Note: the PDK is modified. The flow below ran on IHP SG13G2 with a modified .lib file, in which the cells' delays, pin capacitances and power were randomly rescaled. The results are therefore not those of the original IHP SG13G2. The other PDK files (.lef, .gds, wire RC) are unchanged.

$ cat src/rtl/adc_scan_sequencer.sv
// Multi-channel ADC scan sequencer: masked one-shot/continuous scans with a valid/ready output stage.
// Optional 4x averaging per channel when ADC_SEQ_AVG_EN is defined.
module adc_scan_sequencer #(
    parameter int DATA_W      = 16,
    parameter int NUM_CH      = 4,
    parameter int CONV_CYCLES = 2,
    parameter int CH_W        = $clog2(NUM_CH)
) (
    input  logic              clk,
    input  logic              rst,
    input  logic              start,
    input  logic              cont_mode,
    input  logic [NUM_CH-1:0] ch_mask,
    input  logic [DATA_W-1:0] adc_in,
    output logic [CH_W-1:0]   adc_ch_sel,
    output logic              adc_sample,
    output logic [DATA_W-1:0] out_data,
    output logic [CH_W-1:0]   out_ch,
    output logic              out_valid,
    input  logic              out_ready,
    output logic              busy,
    output logic              scan_done,
    output logic              overrun
);

    localparam int CNT_W = (CONV_CYCLES > 1) ? $clog2(CONV_CYCLES) : 1;

    typedef enum logic [1:0] {
        S_IDLE,
        S_SELECT,
        S_WAIT,
        S_CAPTURE
    } state_t;

    state_t            state;
    logic [NUM_CH-1:0] scan_mask;
    logic [CH_W-1:0]   cur_ch;
    logic [CNT_W-1:0]  wait_cnt;

    logic [CH_W-1:0]   launch_ch;
    logic              launch_found;
    logic [CH_W-1:0]   next_ch;
    logic              next_found;
    logic              last_rep;
    logic [DATA_W-1:0] cap_data;

`ifdef ADC_SEQ_AVG_EN
    logic [DATA_W+1:0] accum;
    logic [DATA_W+1:0] accum_sum;
    logic [1:0]        rep;
`endif

    // Lowest set bit of the live mask (launch) and next higher bit of the latched mask.
    always_comb begin
        launch_ch    = '0;
        launch_found = 1'b0;
        next_ch      = '0;
        next_found   = 1'b0;
        for (int unsigned i = 0; i < NUM_CH; i++) begin
            if (ch_mask[CH_W'(i)] && !launch_found) begin
                launch_ch    = CH_W'(i);
                launch_found = 1'b1;
            end
            if (scan_mask[CH_W'(i)] && (CH_W'(i) > cur_ch) && !next_found) begin
                next_ch    = CH_W'(i);
                next_found = 1'b1;
            end
        end
    end

`ifdef ADC_SEQ_AVG_EN
    always_comb begin
        accum_sum = accum + {2'b00, adc_in};
        last_rep  = (rep == 2'd3);
        cap_data  = accum_sum[DATA_W+1:2];
    end
`else
    always_comb begin
        last_rep = 1'b1;
        cap_data = adc_in;
    end
`endif

    always_ff @(posedge clk or posedge rst) begin
        if (rst) begin
            state      <= S_IDLE;
            scan_mask  <= '0;
            cur_ch     <= '0;
            wait_cnt   <= '0;
            adc_ch_sel <= '0;
            adc_sample <= 1'b0;
            out_data   <= '0;
            out_ch     <= '0;
            out_valid  <= 1'b0;
            busy       <= 1'b0;
            scan_done  <= 1'b0;
            overrun    <= 1'b0;
`ifdef ADC_SEQ_AVG_EN
            accum      <= '0;
            rep        <= '0;
`endif
        end else begin
            adc_sample <= 1'b0;
            scan_done  <= 1'b0;
            if (out_valid && out_ready)
                out_valid <= 1'b0;

            case (state)
                S_IDLE: begin
                    // Gating on scan_done makes a start in the scan_done cycle a no-op.
                    if ((start || cont_mode) && (ch_mask != '0) && !scan_done) begin
                        scan_mask  <= ch_mask;
                        cur_ch     <= launch_ch;
                        adc_ch_sel <= launch_ch;
                        adc_sample <= 1'b1;
                        overrun    <= 1'b0;
                        busy       <= 1'b1;
                        state      <= S_SELECT;
`ifdef ADC_SEQ_AVG_EN
                        accum      <= '0;
                        rep        <= '0;
`endif
                    end
                end

                S_SELECT: begin
                    wait_cnt <= CNT_W'(CONV_CYCLES - 1);
                    state    <= S_WAIT;
                end

                S_WAIT: begin
                    if (wait_cnt == '0)
                        state <= S_CAPTURE;
                    else
                        wait_cnt <= wait_cnt - 1'b1;
                end

                S_CAPTURE: begin
`ifdef ADC_SEQ_AVG_EN
                    accum <= last_rep ? '0 : accum_sum;
                    rep   <= rep + 1'b1;
`endif
                    if (last_rep) begin
                        if (!out_valid || out_ready) begin
                            out_data  <= cap_data;
                            out_ch    <= cur_ch;
                            out_valid <= 1'b1;
                        end else begin
                            overrun <= 1'b1;
                        end
                    end

                    if (!last_rep) begin
                        adc_sample <= 1'b1;
                        state      <= S_SELECT;
                    end else if (next_found) begin
                        cur_ch     <= next_ch;
                        adc_ch_sel <= next_ch;
                        adc_sample <= 1'b1;
                        state      <= S_SELECT;
                    end else begin
                        scan_done <= 1'b1;
                        if (cont_mode && (ch_mask != '0)) begin
                            scan_mask  <= ch_mask;
                            cur_ch     <= launch_ch;
                            adc_ch_sel <= launch_ch;
                            adc_sample <= 1'b1;
                            state      <= S_SELECT;
                        end else begin
                            busy  <= 1'b0;
                            state <= S_IDLE;
                        end
                    end
                end

                default: begin
                    busy  <= 1'b0;
                    state <= S_IDLE;
                end
            endcase
        end
    end

endmodule

$ cat config.mk
export PLATFORM = ihp-sg13g2
export DESIGN_NAME = adc_scan_sequencer
export DESIGN_NICKNAME = d
export VERILOG_FILES = /design/src/rtl/adc_scan_sequencer.sv
export SDC_FILE = /design/constraint.sdc
export NUM_CORES = 1
export LEC_CHECK = 0
export BUFFER_PORTS_ARGS = -buffer_cell sg13g2_buf_2
export CAP_MARGIN = 20
export CORE_UTILIZATION = 30
export CTS_BUF_LIST = sg13g2_buf_4
export DETAILED_ROUTE_END_ITERATION = 8
export LIB_FILES = /design/modified/sg13g2_stdcell_typ_1p20V_25C.lib
export REMOVE_ABC_BUFFERS = 1
export SLEW_MARGIN = 30
export SYNTH_ARGS = -nofsm -noshare
export SYNTH_HDL_FRONTEND = slang
export SYNTH_SLANG_ARGS = --single-unit
export TNS_END_PERCENT = 10
$ cat constraint.sdc
create_clock -name clk -period 1.15 [get_ports clk]
set_input_delay 0.0575 -clock clk [delete_from_list [all_inputs] [get_ports clk]]
set_output_delay 0.0575 -clock clk [all_outputs]
set_load 0.02 [all_outputs]
$ cat ihp-sg13g2_excerpts/config.mk
# Excerpt of ihp-sg13g2/config.mk
# The design's config.mk overrides what is set with ?=.
export DONT_USE_CELLS += \
sg13g2_lgcp_1 \
sg13g2_sighold \
sg13g2_slgcp_1 \
sg13g2_dfrbp_2
export IO_PLACER_V ?= Metal2
export IO_PLACER_H ?= Metal3
export CORE_MARGIN ?= 17.5
export PLACE_DENSITY ?= 0.65
export MIN_ROUTING_LAYER    ?= Metal2
export MAX_ROUTING_LAYER    ?= Metal5
$ cat ihp-sg13g2_excerpts/tech.lef
# Excerpt of ihp-sg13g2/lef/sg13g2_tech.lef
LAYER Metal1
  TYPE ROUTING ;
  DIRECTION HORIZONTAL ;
  PITCH 0.42 ;
  WIDTH 0.16 ;
END Metal1
LAYER Metal2
  TYPE ROUTING ;
  DIRECTION VERTICAL ;
  PITCH 0.48 ;
  WIDTH 0.20 ;
END Metal2
LAYER Metal3
  TYPE ROUTING ;
  DIRECTION HORIZONTAL ;
  PITCH 0.42 ;
  WIDTH 0.20 ;
END Metal3
LAYER Metal4
  TYPE ROUTING ;
  DIRECTION VERTICAL ;
  PITCH 0.48 ;
  WIDTH 0.20 ;
END Metal4
LAYER Metal5
  TYPE ROUTING ;
  DIRECTION HORIZONTAL ;
  PITCH 0.42 ;
  WIDTH 0.20 ;
END Metal5
# Excerpt of ihp-sg13g2/lef/sg13g2_stdcell.lef
SITE CoreSite
  CLASS CORE ;
  SIZE 0.48 BY 3.78 ;
END CoreSite
$ cat ihp-sg13g2_excerpts/setRC.tcl
# Excerpt of ihp-sg13g2/setRC.tcl
# kohm/um and pF/um, for estimates until the routed wires are extracted.
set_layer_rc -layer Metal2 -resistance 2.53519E-03 -capacitance 1.69121E-04
set_layer_rc -layer Metal3 -resistance 1.54329E-03 -capacitance 1.82832E-04
set_layer_rc -layer Metal4 -resistance 6.31424E-04 -capacitance 1.66454E-04
set_layer_rc -layer Metal5 -resistance 6.84051E-04 -capacitance 8.57431E-05
set_wire_rc -signal -resistance 2.07259E-03 -capacitance 1.73072E-04
set_wire_rc -clock -resistance 2.48603E-03 -capacitance 1.44812E-04
$ cat ihp-sg13g2_excerpts/modified/cells.lib
/* modified .lib: these are not the original PDK's values */
/* Excerpt of the modified library that the flow read. Cells: for some kinds of gate, the type with
   the most instances after synthesis of the first run. Some cells of the worst setup path after
   synthesis of the first run are included. Some of that path's arcs have their delay table, with
   only the index points near the path's slews and loads. Of an arc's conditions, only those that
   set its delay on the path are kept. Further tables are examples, with their first few index
   points only. Everything else is left out. */
/* /design/modified/sg13g2_stdcell_typ_1p20V_25C.lib (modified) */
library (sg13g2_stdcell_typ_1p20V_25C) {
  delay_model : table_lookup;
  capacitive_load_unit (1,pf);
  leakage_power_unit : "1pW";
  time_unit : "1ns";
  voltage_unit : "1V";
  nom_voltage : 1.2;
  power_lut_template (POWER_7x7ds1) {
    variable_1 : input_transition_time;
    variable_2 : total_output_net_capacitance;
  }
  lu_table_template (TIMING_DELAY_7x7ds1) {
    variable_1 : input_net_transition;
    variable_2 : total_output_net_capacitance;
  }
  power_lut_template (passive_POWER_7x1ds1) {
    variable_1 : input_transition_time;
  }
  cell (sg13g2_a21oi_1) {
    area : 9.072;
    cell_leakage_power : 177.439;
    pin (Y) {
      direction : "output";
      function : "!((A1*A2)+B1)";
      timing () {
        related_pin : "A1";
        timing_sense : negative_unate;
        timing_type : combinational;
        cell_rise (TIMING_DELAY_7x7ds1) {
          index_1 ("0.0186, 0.0966");
          index_2 ("0.001, 0.0234");
          values ( \
            "0.0440956, 0.167981", \
            "0.0682889, 0.198492" \
          );
        }
      }
    }
    pin (A1) {
      direction : "input";
      capacitance : 0.00370712;
    }
    pin (A2) {
      direction : "input";
      capacitance : 0.00375087;
    }
    pin (B1) {
      direction : "input";
      capacitance : 0.0035403;
    }
  }
  cell (sg13g2_and2_2) {
    area : 10.8864;
    cell_leakage_power : 174.566;
    pin (X) {
      direction : "output";
      function : "(A*B)";
      timing () {
        related_pin : "A";
        timing_sense : positive_unate;
        timing_type : combinational;
        cell_rise (TIMING_DELAY_7x7ds1) {
          index_1 ("0.0186, 0.0966");
          index_2 ("0.001, 0.0468, 0.078");
          values ( \
            "0.104242, 0.203082, 0.258973", \
            "0.150421, 0.25033, 0.30622" \
          );
        }
      }
      timing () {
        related_pin : "B";
        timing_sense : positive_unate;
        timing_type : combinational;
        cell_rise (TIMING_DELAY_7x7ds1) {
          index_1 ("0.0186, 0.0966");
          index_2 ("0.001, 0.0468");
          values ( \
            "0.109705, 0.208557", \
            "0.152382, 0.252131" \
          );
        }
      }
    }
    pin (A) {
      direction : "input";
      capacitance : 0.0031733;
    }
    pin (B) {
      direction : "input";
      capacitance : 0.00319153;
    }
  }
  cell (sg13g2_buf_16) {
    area : 45.36;
    pin (X) {
      direction : "output";
      function : "A";
      timing () {
        related_pin : "A";
        timing_sense : positive_unate;
        timing_type : combinational;
        cell_rise (TIMING_DELAY_7x7ds1) {
          index_1 ("0.0186, 0.0966, 0.174");
          index_2 ("0.001, 0.3744");
          values ( \
            "0.0548502, 0.127343", \
            "0.0917378, 0.1654", \
            "0.115665, 0.191304" \
          );
        }
      }
    }
    pin (A) {
      direction : "input";
      capacitance : 0.0177319;
    }
  }
  cell (sg13g2_buf_8) {
    area : 23.5872;
    cell_leakage_power : 1059.82;
    pin (X) {
      direction : "output";
      function : "A";
    }
    pin (A) {
      direction : "input";
      capacitance : 0.00890841;
    }
  }
  cell (sg13g2_dfrbpq_1) {
    area : 48.9888;
    cell_leakage_power : 602.409;
    pin (Q) {
      direction : "output";
      function : "IQ";
      timing () {
        related_pin : "CLK";
        timing_sense : non_unate;
        timing_type : rising_edge;
        cell_rise (TIMING_DELAY_7x7ds1) {
          index_1 ("0.0186, 0.0966, 0.174");
          index_2 ("0.001, 0.0234");
          values ( \
            "0.17038, 0.241496", \
            "0.211332, 0.283075", \
            "0.239312, 0.310923" \
          );
        }
      }
    }
    pin (CLK) {
      direction : "input";
      capacitance : 0.00387755;
      internal_power () {
        rise_power (passive_POWER_7x1ds1) {
          index_1 ("0.0186, 0.0966, 0.174");
          values ( \
            "0.0107154, 0.0103407, 0.0103663" \
          );
        }
      }
    }
    pin (D) {
      direction : "input";
      capacitance : 0.00198747;
    }
    pin (RESET_B) {
      direction : "input";
      capacitance : 0.00712132;
    }
    ff (IQ,IQN) {
      clear : "RESET_B'";
      clocked_on : "CLK";
      next_state : "D";
    }
  }
  cell (sg13g2_inv_1) {
    area : 5.4432;
    cell_leakage_power : 65.5233;
    pin (Y) {
      direction : "output";
      function : "!(A)";
      timing () {
        related_pin : "A";
        timing_sense : negative_unate;
        timing_type : combinational;
        cell_rise (TIMING_DELAY_7x7ds1) {
          index_1 ("0.0186, 0.0966");
          index_2 ("0.001, 0.0234");
          values ( \
            "0.0166574, 0.0687665", \
            "0.0322651, 0.103177" \
          );
        }
      }
    }
    pin (A) {
      direction : "input";
      capacitance : 0.00364166;
    }
  }
  cell (sg13g2_mux2_1) {
    area : 18.144;
    cell_leakage_power : 367.045;
    pin (X) {
      direction : "output";
      function : "(!S*A0)+(S*A1)";
      timing () {
        related_pin : "S";
        timing_sense : negative_unate;
        timing_type : combinational;
        when : "(A0 * !A1)";
        cell_fall (TIMING_DELAY_7x7ds1) {
          index_1 ("0.0186, 0.0966");
          index_2 ("0.001, 0.0234");
          values ( \
            "0.169101, 0.249714", \
            "0.20983, 0.290356" \
          );
        }
      }
      internal_power () {
        related_pin : "S";
        rise_power (POWER_7x7ds1) {
          index_1 ("0.0186, 0.0966");
          index_2 ("0.001, 0.0234, 0.039");
          values ( \
            "0.00989368, 0.0103085, 0.0103385", \
            "0.00979412, 0.0101879, 0.0102516" \
          );
        }
      }
    }
    pin (A0) {
      direction : "input";
      capacitance : 0.00375374;
    }
    pin (A1) {
      direction : "input";
      capacitance : 0.00389422;
    }
    pin (S) {
      direction : "input";
      capacitance : 0.00681792;
    }
  }
  cell (sg13g2_nand2_1) {
    area : 7.2576;
    cell_leakage_power : 88.5577;
    pin (Y) {
      direction : "output";
      function : "!(A*B)";
      timing () {
        related_pin : "A";
        timing_sense : negative_unate;
        timing_type : combinational;
        cell_rise (TIMING_DELAY_7x7ds1) {
          index_1 ("0.0186, 0.0966");
          index_2 ("0.001, 0.0234");
          values ( \
            "0.0304421, 0.116393", \
            "0.0585655, 0.173547" \
          );
        }
      }
    }
    pin (A) {
      direction : "input";
      capacitance : 0.00337654;
    }
    pin (B) {
      direction : "input";
      capacitance : 0.0034844;
    }
  }
  cell (sg13g2_nor2_1) {
    area : 7.2576;
    cell_leakage_power : 105.313;
    pin (Y) {
      direction : "output";
      function : "!(A+B)";
      timing () {
        related_pin : "A";
        timing_sense : negative_unate;
        timing_type : combinational;
        cell_rise (TIMING_DELAY_7x7ds1) {
          index_1 ("0.0186, 0.0966, 0.174");
          index_2 ("0.001, 0.0234, 0.039");
          values ( \
            "0.0562102, 0.231709, 0.352013", \
            "0.0879182, 0.273414, 0.394122", \
            "0.105147, 0.309803, 0.432051" \
          );
        }
      }
    }
    pin (A) {
      direction : "input";
      capacitance : 0.0031319;
    }
    pin (B) {
      direction : "input";
      capacitance : 0.00300663;
    }
  }
  cell (sg13g2_o21ai_1) {
    area : 9.072;
    cell_leakage_power : 138.038;
    pin (Y) {
      direction : "output";
      function : "!((A1+A2)*B1)";
      timing () {
        related_pin : "A1";
        timing_sense : negative_unate;
        timing_type : combinational;
        cell_rise (TIMING_DELAY_7x7ds1) {
          index_1 ("0.0186, 0.0966");
          index_2 ("0.001, 0.0234");
          values ( \
            "0.0554784, 0.18561", \
            "0.0791391, 0.212507" \
          );
        }
      }
      internal_power () {
        related_pin : "B1";
        rise_power (POWER_7x7ds1) {
          index_1 ("0.0186, 0.0966");
          index_2 ("0.001, 0.0234, 0.039");
          values ( \
            "0.00274456, 0.00357685, 0.00356449", \
            "0.00249601, 0.00319434, 0.0032575" \
          );
        }
      }
    }
    pin (A1) {
      direction : "input";
      capacitance : 0.00421444;
    }
    pin (A2) {
      direction : "input";
      capacitance : 0.00417575;
    }
    pin (B1) {
      direction : "input";
      capacitance : 0.00401204;
    }
  }
  cell (sg13g2_or4_1) {
    area : 14.5152;
    cell_leakage_power : 152.654;
    pin (X) {
      direction : "output";
      function : "(A+B+C+D)";
      timing () {
        related_pin : "A";
        timing_sense : positive_unate;
        timing_type : combinational;
        cell_rise (TIMING_DELAY_7x7ds1) {
          index_1 ("0.0186, 0.0966, 0.174");
          index_2 ("0.001, 0.0234, 0.039");
          values ( \
            "0.0803845, 0.163257, 0.215837", \
            "0.13165, 0.21434, 0.266938", \
            "0.167075, 0.251235, 0.303642" \
          );
        }
      }
    }
    pin (A) {
      direction : "input";
      capacitance : 0.00274312;
    }
    pin (B) {
      direction : "input";
      capacitance : 0.00264698;
    }
    pin (C) {
      direction : "input";
      capacitance : 0.00261225;
    }
    pin (D) {
      direction : "input";
      capacitance : 0.00252523;
    }
  }
  cell (sg13g2_xor2_1) {
    area : 14.5152;
    cell_leakage_power : 147.854;
    pin (X) {
      direction : "output";
      function : "(A^B)";
      timing () {
        related_pin : "A";
        timing_sense : non_unate;
        timing_type : combinational;
        cell_rise (TIMING_DELAY_7x7ds1) {
          index_1 ("0.0186, 0.0966, 0.174");
          index_2 ("0.001, 0.0234, 0.039");
          values ( \
            "0.0505045, 0.163974, 0.241688", \
            "0.0751121, 0.19244, 0.270407", \
            "0.090171, 0.216402, 0.295022" \
          );
        }
      }
    }
    pin (A) {
      direction : "input";
      capacitance : 0.0064347;
    }
    pin (B) {
      direction : "input";
      capacitance : 0.00575188;
    }
  }
}
Results with the modified .lib:
# == After elaboration in Yosys (flattened, before gate mapping) ==
# Cells that the tools add are included.
# word_totals
ff_bits,32
inputBits,25
# op_classes
muxes,43
order_cmp,3
reduce_logical,31
n_eq_ne,10
addsub,1
# ops
operator,count
$mux W1,24
$mux W2,9
$logic_and A1 B1 Y1,12
$mux W4,3
$ne A2 B2 Y1 const B,6
$pmux W1 S2,4
$pmux W2 S4,1
$pmux W4 S2,1
$reduce_and A4 Y1,2
$logic_not A1 Y1,7
$reduce_and A3 Y1,2
$eq A2 B2 Y1 const B,2
$gt A2 B2 Y1 const A,2
$pmux W2 S2,1
$reduce_and A2 Y1,2
$reduce_bool A2 Y1,2
$reduce_bool A4 Y1,1
$ne A3 B3 Y1 const B,1
$eq A2 B1 Y1 const B,1
$gt A1 B2 Y1 const A,1
$logic_not A2 Y1,1
$logic_or A1 B1 Y1,2
$sub A1 B1 Y1 const B,1

# == Longest topological paths before layout ==
# Gate-level depths: netlist of the first run.
# depth
word_depth,13
depth_mapped,8
mapped_depth_nobuf,6

# == Worst setup path before layout of the first run ==
# No wires, ideal clock.
# synth_timing
path_type,register to register
startpoint,register state[1]
endpoint,register out_data[10]
setup_time_ps,137
t_arrival_ps,970
slack_ps,43
required_time_ps,1013
stages_incl_launch_ff,8
path_buffers,4
path_cell_list,dfrbpq_1 buf_8 and2_2 buf_8 and2_2 buf_8 buf_16 mux2_1
# synth_between
elab_chain_cells,2
# synth_lines
element,line_no,rtl
"start, declared",35,state_t state;
"start signal, assigned",86,state <= S_IDLE;
"start signal, assigned",118,state <= S_SELECT;
"start signal, assigned",128,state <= S_WAIT;
$eq A2 B2 Y1,108,case (state)
$reduce_and A2 Y1 (no line),n/a,
"end signal, assigned",145,out_data <= cap_data;
"end, declared",17,"output logic [DATA_W-1:0] out_data,"
# No other way between the ends.
# A chain may end at the register's enable or synchronous reset.

# == Final worst setup path of the first run ==
# layout_timing
startpoint,register state[0]
endpoint,register out_data[6]
# The elaborated chain is that of the path after synthesis.

# == The excerpt's cells in the synthesized netlist of the first run ==
# synth_cells_by_type
cell_type,count,total_area_um2
dfrbpq_1,31,1518.7
mux2_1,18,326.6
o21ai_1,14,127.0
inv_1,9,49.0
a21oi_1,6,54.4
nor2_1,6,43.5
nand2_1,5,36.3
buf_8,4,94.3
and2_2,2,21.8
buf_16,1,45.4
or4_1,1,14.5
xor2_1,1,14.5
other types (12),22,255.8
all cells,120,2601.8

# == Slew, load and delay along the worst setup path after synthesis of the first run ==
# No wires, ideal clock.
# synth_path_start
path_type,register to register
launch_clk_at_ns,0.0000
# synth_path_arcs
cell_type,pins,edge_in_out,in_slew_ns,load_pF,arc_delay_ns
dfrbpq_1,CLK -> Q,rise -> rise,0.0000,0.0091,0.1861
buf_8,A -> X,rise -> rise,0.0524,0.0361,0.0844
and2_2,B -> X,rise -> rise,0.0321,0.0091,0.1345
buf_8,A -> X,rise -> rise,0.0479,0.0280,0.0791
and2_2,A -> X,rise -> rise,0.0281,0.0091,0.1273
buf_8,A -> X,rise -> rise,0.0491,0.0731,0.0970
buf_16,A -> X,rise -> rise,0.0492,0.0688,0.0826
mux2_1,S -> X,rise -> fall,0.0316,0.0020,0.1795
# synth_path_end
t_arrival_ns,0.9705
required_time_ns,1.0133
slack_ns,0.0429

Results with the modified .lib:
==> results.json, run 1 <==
{
  "status": "completed",
  "insertion_delay_ns": 0.22,
  "min_period_ns": 1.05,
  "area_growth_pct": 23.5,
  "cts.clk_slew.worst_paths_ns": 0.04,
  "synthCells": 120,
  "path_max_fanout": 8,
  "clkPwrFrac_pct": 13.2,
  "numCtsBuffers": 9,
  "antenna_found_initial": 0,
  "ctsHoldBuffers": 0,
  "clock_path_buffers": 2,
  "drtAntennaViolNets": 0,
  "vias_per_cell": 5.52,
  "dp_hpwl_um": 3880,
  "whs_path_depth": 3,
  "worst_ir_drop_vdd_uv": 7440,
  "grt_overflow": 0,
  "critPathArrivalTime_ns": 1.14,
  "p_leak_nw": 337,
  "use_metal2_pct": 10.6,
  "core_um2": 8400,
  "cts_htree_levels": 3,
  "max_freq_ghz": 0.954,
  "crit_buf_inv": 1,
  "drc": 0,
  "fin_nets": 216,
  "drive_above_1_share_pct": 37.4,
  "post_cts.repair.setup_buffers": 0,
  "p_seq_share_pct": 47.8,
  "die_area_um2": 16400,
  "maxCapViolCount": 0,
  "worst_r2r_path_depth": 4,
  "crit_top_cell": "and2_2",
  "yosysWarnings": 1,
  "cts_root_buf": "buf_4",
  "max_stage_delay_ns": 0.22,
  "taps": 0,
  "cp.required_ns": 1.24,
  "combPwrFrac_pct": 39.1,
  "wl_um": 4800,
  "grt_pass1_wl_um": 7330,
  "drtIter0Drc": 72,
  "worst_pin_slew_ns": 0.291,
  "maxSlewViolCount": 0,
  "path_cells": "and2_2 -> and2_2 -> buf_4 -> mux2_1",
  "metal4_usage_pct": 0,
  "io_pins": 50,
  "switching_power_mw": 1.40,
  "die_h_um": 128,
  "path_depth": 4,
  "drv_fanout": 0,
  "critPathKind": "flop to flop",
  "start_kind": "flop",
  "track_usage_pct": 4.39,
  "grtUsagemetal3_pct": 7.29,
  "clock_skew_ns": 0.00260,
  "tritoncts": "built",
  "grt_max_degree": 9,
  "period_share_pct": 91.2,
  "cpLargestDelayFamily": "simple AND/OR/NAND/NOR gates",
  "clock-sinks": 31,
  "synth_seq_cells": 31,
  "grt_pass1_vias": 1154,
  "relSlewSlack_pct": 88.4,
  "syn_avg_cell_area_um2": 21.7,
  "setup_viol": 0,
  "end_kind": "flop",
  "vias": 1048,
  "hp-class": "input pin to flop",
  "rows": 24,
  "intPower_mw": 3.47,
  "drtPass1Iterations": 4,
  "finalSetupTns_ns": 0,
  "setup_slack_ns": 0.101,
  "numPortBuffers": 49,
  "dp_slack_ns": 0.0613,
  "cp_slowest_cell": "dfrbpq_1",
  "rsz0062_at_grt": "false",
  "die_w_um": 128,
  "wl_per_cell_um": 25.3,
  "switching_share_pct": 28.7,
  "routabilityCongestion": 0.498,
  "initial_core_util_pct": 31.0,
  "seq_area_frac_synth_pct": 58.4,
  "syn-cell-area_um2": 2600,
  "grt-busiest-layer": "Metal2",
  "hold_ws_ns": 0.0222,
  "synth_cell_type_count": 24,
  "hold_viol": 0,
  "power_density_nw_per_um2": 1510,
  "n_antenna_cell": 0
}
[state kept, by name, summed over array words and instances, names as in the netlist]
signal,cells
adc_sample,1
busy,1
cur_ch,2
out_ch,2
out_data,16
out_valid,1
overrun,1
scan_done,1
scan_mask,3
state,2
wait_cnt,1
[layout make-up]
class                   instances  area (µm²)
flip-flops and latches         31        1520
multi-input cells              75         907
inverters                       9        49.0
fillers                       539        5190
repair buffers                 65         593
clock buffers                  10         145
[cells in the final DEF, fill, tap and decap left out, types with 4 or more instances in the layout]
master     n
buf_2     50
o21ai_1   14
inv_1      9
dfrbpq_1  31
a21oi_1    4
buf_1     12
nand2_1    5
mux2_1    18
buf_4     12
nand2b_1   4
nor2_1     6
[worst paths after layout]
kind | from | to | slack [ns]
min in group asynchronous | rst | out_data[4] | 0.15
worst max-delay path | state[0] | out_data[6] | 0.10
max in group asynchronous | rst | out_valid | 0.64
worst min-delay path | ch_mask[2] | scan_mask[2] | 0.02
worst max register to register | state[0] | out_data[6] | 0.10
worst min register to register | scan_mask[2] | scan_mask[2] | 0.33
[worst min-delay path, stage by stage]
cell and delay, ns:
buf_2 0.08, o21ai_1 0.04, o21ai_1 0.03
[synthesized netlist by cell type (all sizes together)]
cell	number	area share, %
a21o	4	2.0
or4	1	0.56
nand2	5	1.4
and2	4	1.5
and4	1	0.56
nor4	3	2.1
a22oi	2	0.83
nor2	6	1.7
inv	9	1.9
a21oi	6	2.1
nor2b	2	0.84
nand3	1	0.35
mux2	18	13
nand4	1	0.42
xor2	1	0.56
buf	5	5.4
nor3	2	0.70
o21ai	14	4.9
nand2b	4	1.4
dfrbpq	31	58
[what timing repair did]
| action | 4_1_cts | 5_1_grt |
|---|---|---|
| setup endpoints to repair | 0 | 7 |
| endpoints found under the hold margin | 0 | 0 |
| gates resized for setup | 0 | 5 |
[routing by layer]
metal	routed length, µm	vias to the layer above
Metal3	2310	6
Metal1	-	584
Metal5	0	-
Metal2	2480	458
Metal4	11	0
[kinds of logic after synthesis]
family / synth area share [%]
xor gates and xnor gates: 0.558
muxes: 12.6
DFF: 58.4
and+or+nand+nor: 11.5
buffers and inverters: 7.25
AOI/OAI and AO/OA: 9.76
[power groups by stage]
| stage | Combinational [mW] | Sequential (mW) | Clock, mW |
|---|---|---|---|
| 3_3_place_gp | 1.89 | 2.34 | 0 |
| 3_5_place_dp | 1.89 | 2.35 | 0 |
| 6_report | 1.90 | 2.32 | 0.641 |
| 2_1_floorplan | 0.942 | 2.60 | 0 |
| 5_1_grt | 2.08 | 2.37 | 0.711 |
| 4_1_cts | 1.90 | 2.33 | 0.661 |
[per-stage QoR]
step / utilization (%) / instance area, µm² / instances / total power [mW]
5_1_grt: 38.2 / 3210 / 190 / 5.16
6_report: 38.2 / 3210 / 190 / 4.86
3_3_place_gp: 36.3 / 3050 / 180 / 4.23
2_1_floorplan: - / 2460 / 115 / 3.54
3_5_place_dp: 36.3 / 3050 / 180 / 4.24
4_1_cts: 38.0 / 3190 / 190 / 4.89
No activity file was read; power rests on OpenSTA's default activity.
==> run 2, diff against run 1 <==
- CTS_CLUSTER_SIZE: not set -> 7
- clock period: 1.15 -> 0.85 ns (I/O delays scaled with it)
Results with the modified .lib:
==> run 2 against run 1 <==
  * The flow now finishes with violations (setup timing)
  * Total power grew 42%
  * Die area is the same
  * First-iteration DRC count shrank 44%
  * Clock power grew 35%
  * Non-clock buffer count grew 31
  * Combinational power grew 52%
  * Critical path type unchanged
  * Largest cell class unchanged
  * Largest power group unchanged
==> results.json, run 2 (synthesis gave the netlist of run 1 again) <==
{
  "status": "finished, violations left",
  "violations": "setup timing",
  "period_share_pct": 117,
  "instances_no_fill": 221,
  "cp.required_ns": 0.95,
  "maxSlewViolCount": 0,
  "p_leak_nw": 331,
  "die_h_um": 128,
  "fin_nets": 247,
  "setup_slack_ns": -0.144,
  "cp_slowest_cell": "dfrbpq_2",
  "grt_pass1_wl_um": 7700,
  "clock-sinks": 31,
  "grt_max_degree": 9,
  "rows": 24,
  "final_common_cell": "buf_2",
  "start_kind": "flop",
  "worst_ir_drop_vdd_uv": 13000,
  "n_antenna_cell": 0,
  "final_cell_mix": "buf_2 (60), buf_1 (34), dfrbpq_1 (28), mux2_1 (18), o21ai_1 (14)",
  "worst_pin_slew_ns": 0.177,
  "initial_core_util_pct": 31.0,
  "largestRegisters": "out_data x16, scan_mask x3",
  "core_um2": 8400,
  "largest_reg_flops": 16,
  "routabilityCongestion": 0.500,
  "vias": 1131,
  "drtAntennaViolNets": 0,
  "drtPass1Iterations": 4,
  "dp.cells": 210,
  "tritoncts": "built",
  "grt-busiest-layer": "Metal2",
  "wl_per_cell_um": 23.3,
  "crit_buf_inv": 0,
  "min_period_ns": 0.994,
  "area_growth_pct": 33.5,
  "dp_hpwl_um": 4140,
  "drc": 0,
  "drv_fanout": 0,
  "cts_root_buf": "buf_4",
  "end_kind": "flop",
  "drtIter0Drc": 40,
  "die_area_um2": 16400,
  "drive_above_1_share_pct": 38.9,
  "grt_overflow": 0,
  "fill_cells": 519,
  "taps": 0,
  "antenna_found_initial": 0,
  "vias_per_cell": 5.12,
  "use_metal2_pct": 11.1,
  "top_register": "out_data",
  "finalSetupTns_ns": -3.28,
  "rsz0062_at_grt": "true",
  "cpLargestDelayFamily": "compound AO/OA/AOI/OAI gates",
  "hold_viol": 0,
  "hold_ws_ns": 0.0379,
  "path_max_fanout": 4,
  "die_w_um": 128,
  "hp-class": "input pin to flop",
  "numPortBuffers": 49,
  "maxCapViolCount": 0,
  "ctsHoldBuffers": 0,
  "clock_skew_ns": 0.00231,
  "path_cells": "nand2b_1 -> a21o_2 -> nand4_1 -> a21oi_2 -> o21ai_1",
  "grtUsagemetal3_pct": 7.42,
  "power_density_nw_per_um2": 1990,
  "cts.clk_slew.worst_paths_ns": 0.04,
  "relSlewSlack_pct": 93.0,
  "numCtsBuffers": 9,
  "r2r_slack_ns": -0.14,
  "critPathArrivalTime_ns": 1.09,
  "cts_htree_levels": 3,
  "metal4_usage_pct": 0,
  "track_usage_pct": 4.53,
  "max_stage_delay_ns": 0.21,
  "max_freq_ghz": 1.01,
  "setup_viol": 28,
  "io_pins": 50,
  "insertion_delay_ns": 0.22,
  "clock_path_buffers": 2,
  "grt_pass1_vias": 1251,
  "critPathKind": "flop to flop",
  "wl_um": 5150
}
==> run 2: changes by cell type in the layout (fill, tap and decap cells not counted), moves of 2 or more <==
cell,change
buf_1,+22
nor2_2,+2
dfrbpq_1,-3
dfrbpq_2,+3
nor2_1,-2
buf_2,+10
buf_4,-2
==> run 2: report_power, final <==
part / internal, mW / switching (mW)
Clock: 0.468 / 0.396
Combinational: 1.54 / 1.35
Sequential: 2.91 / 0.256
Total: 4.91 / 2.00
==> run 2: final cells by class <==
cell class,count,area (µm²),area share [%]
Sequential cell,31,1520,43.9
Multi-Input combinational cell,75,918,26.4
Timing Repair Buffer,96,838,24.1
Clock buffer,10,145,4.18
Inverter,9,49.0,1.41
==> run 2: metal layers <==
metal / vias up / wire length [µm]
Metal5: - / 0
Metal4: 0 / 13
Metal3: 4 / 2340
Metal2: 484 / 2800
Metal1: 643 / -
==> run 2: per-stage QoR <==
| stage | setup WS (ns) | instance area, µm² | utilization [%] | power [mW] |
|---|---|---|---|---|
| 6_report | -0.144 | 3470 | 41.3 | 6.92 |
| 5_1_grt | -0.197 | 3470 | 41.3 | 7.29 |
| 4_1_cts | -0.149 | 3450 | 41.0 | 6.92 |
| 3_5_place_dp | -0.204 | 3280 | 39.0 | 5.99 |
| 3_3_place_gp | -0.165 | 3280 | 39.0 | 5.95 |
| 2_1_floorplan | -0.464 | 2460 | - | 4.80 |
==> run 2: final timing paths <==
path	startpoint	endpoint	cells past startpoint
setup / recovery	cur_ch[1]	scan_mask[3]	5
hold / removal	adc_in[5]	out_data[5]	2
setup reg to reg	cur_ch[1]	scan_mask[3]	5
hold reg to reg	wait_cnt	wait_cnt	2
max in group asynchronous	rst	scan_done	3
min in group asynchronous	rst	out_data[4]	2
==> run 2: timing repair <==
action | in CTS | in global routing
pin swaps | 8 | 5
gates resized for setup | 5 | 9
hold endpoints to repair | 0 | 0
setup buffers | 1 | 0
setup endpoints to repair | 29 | 30
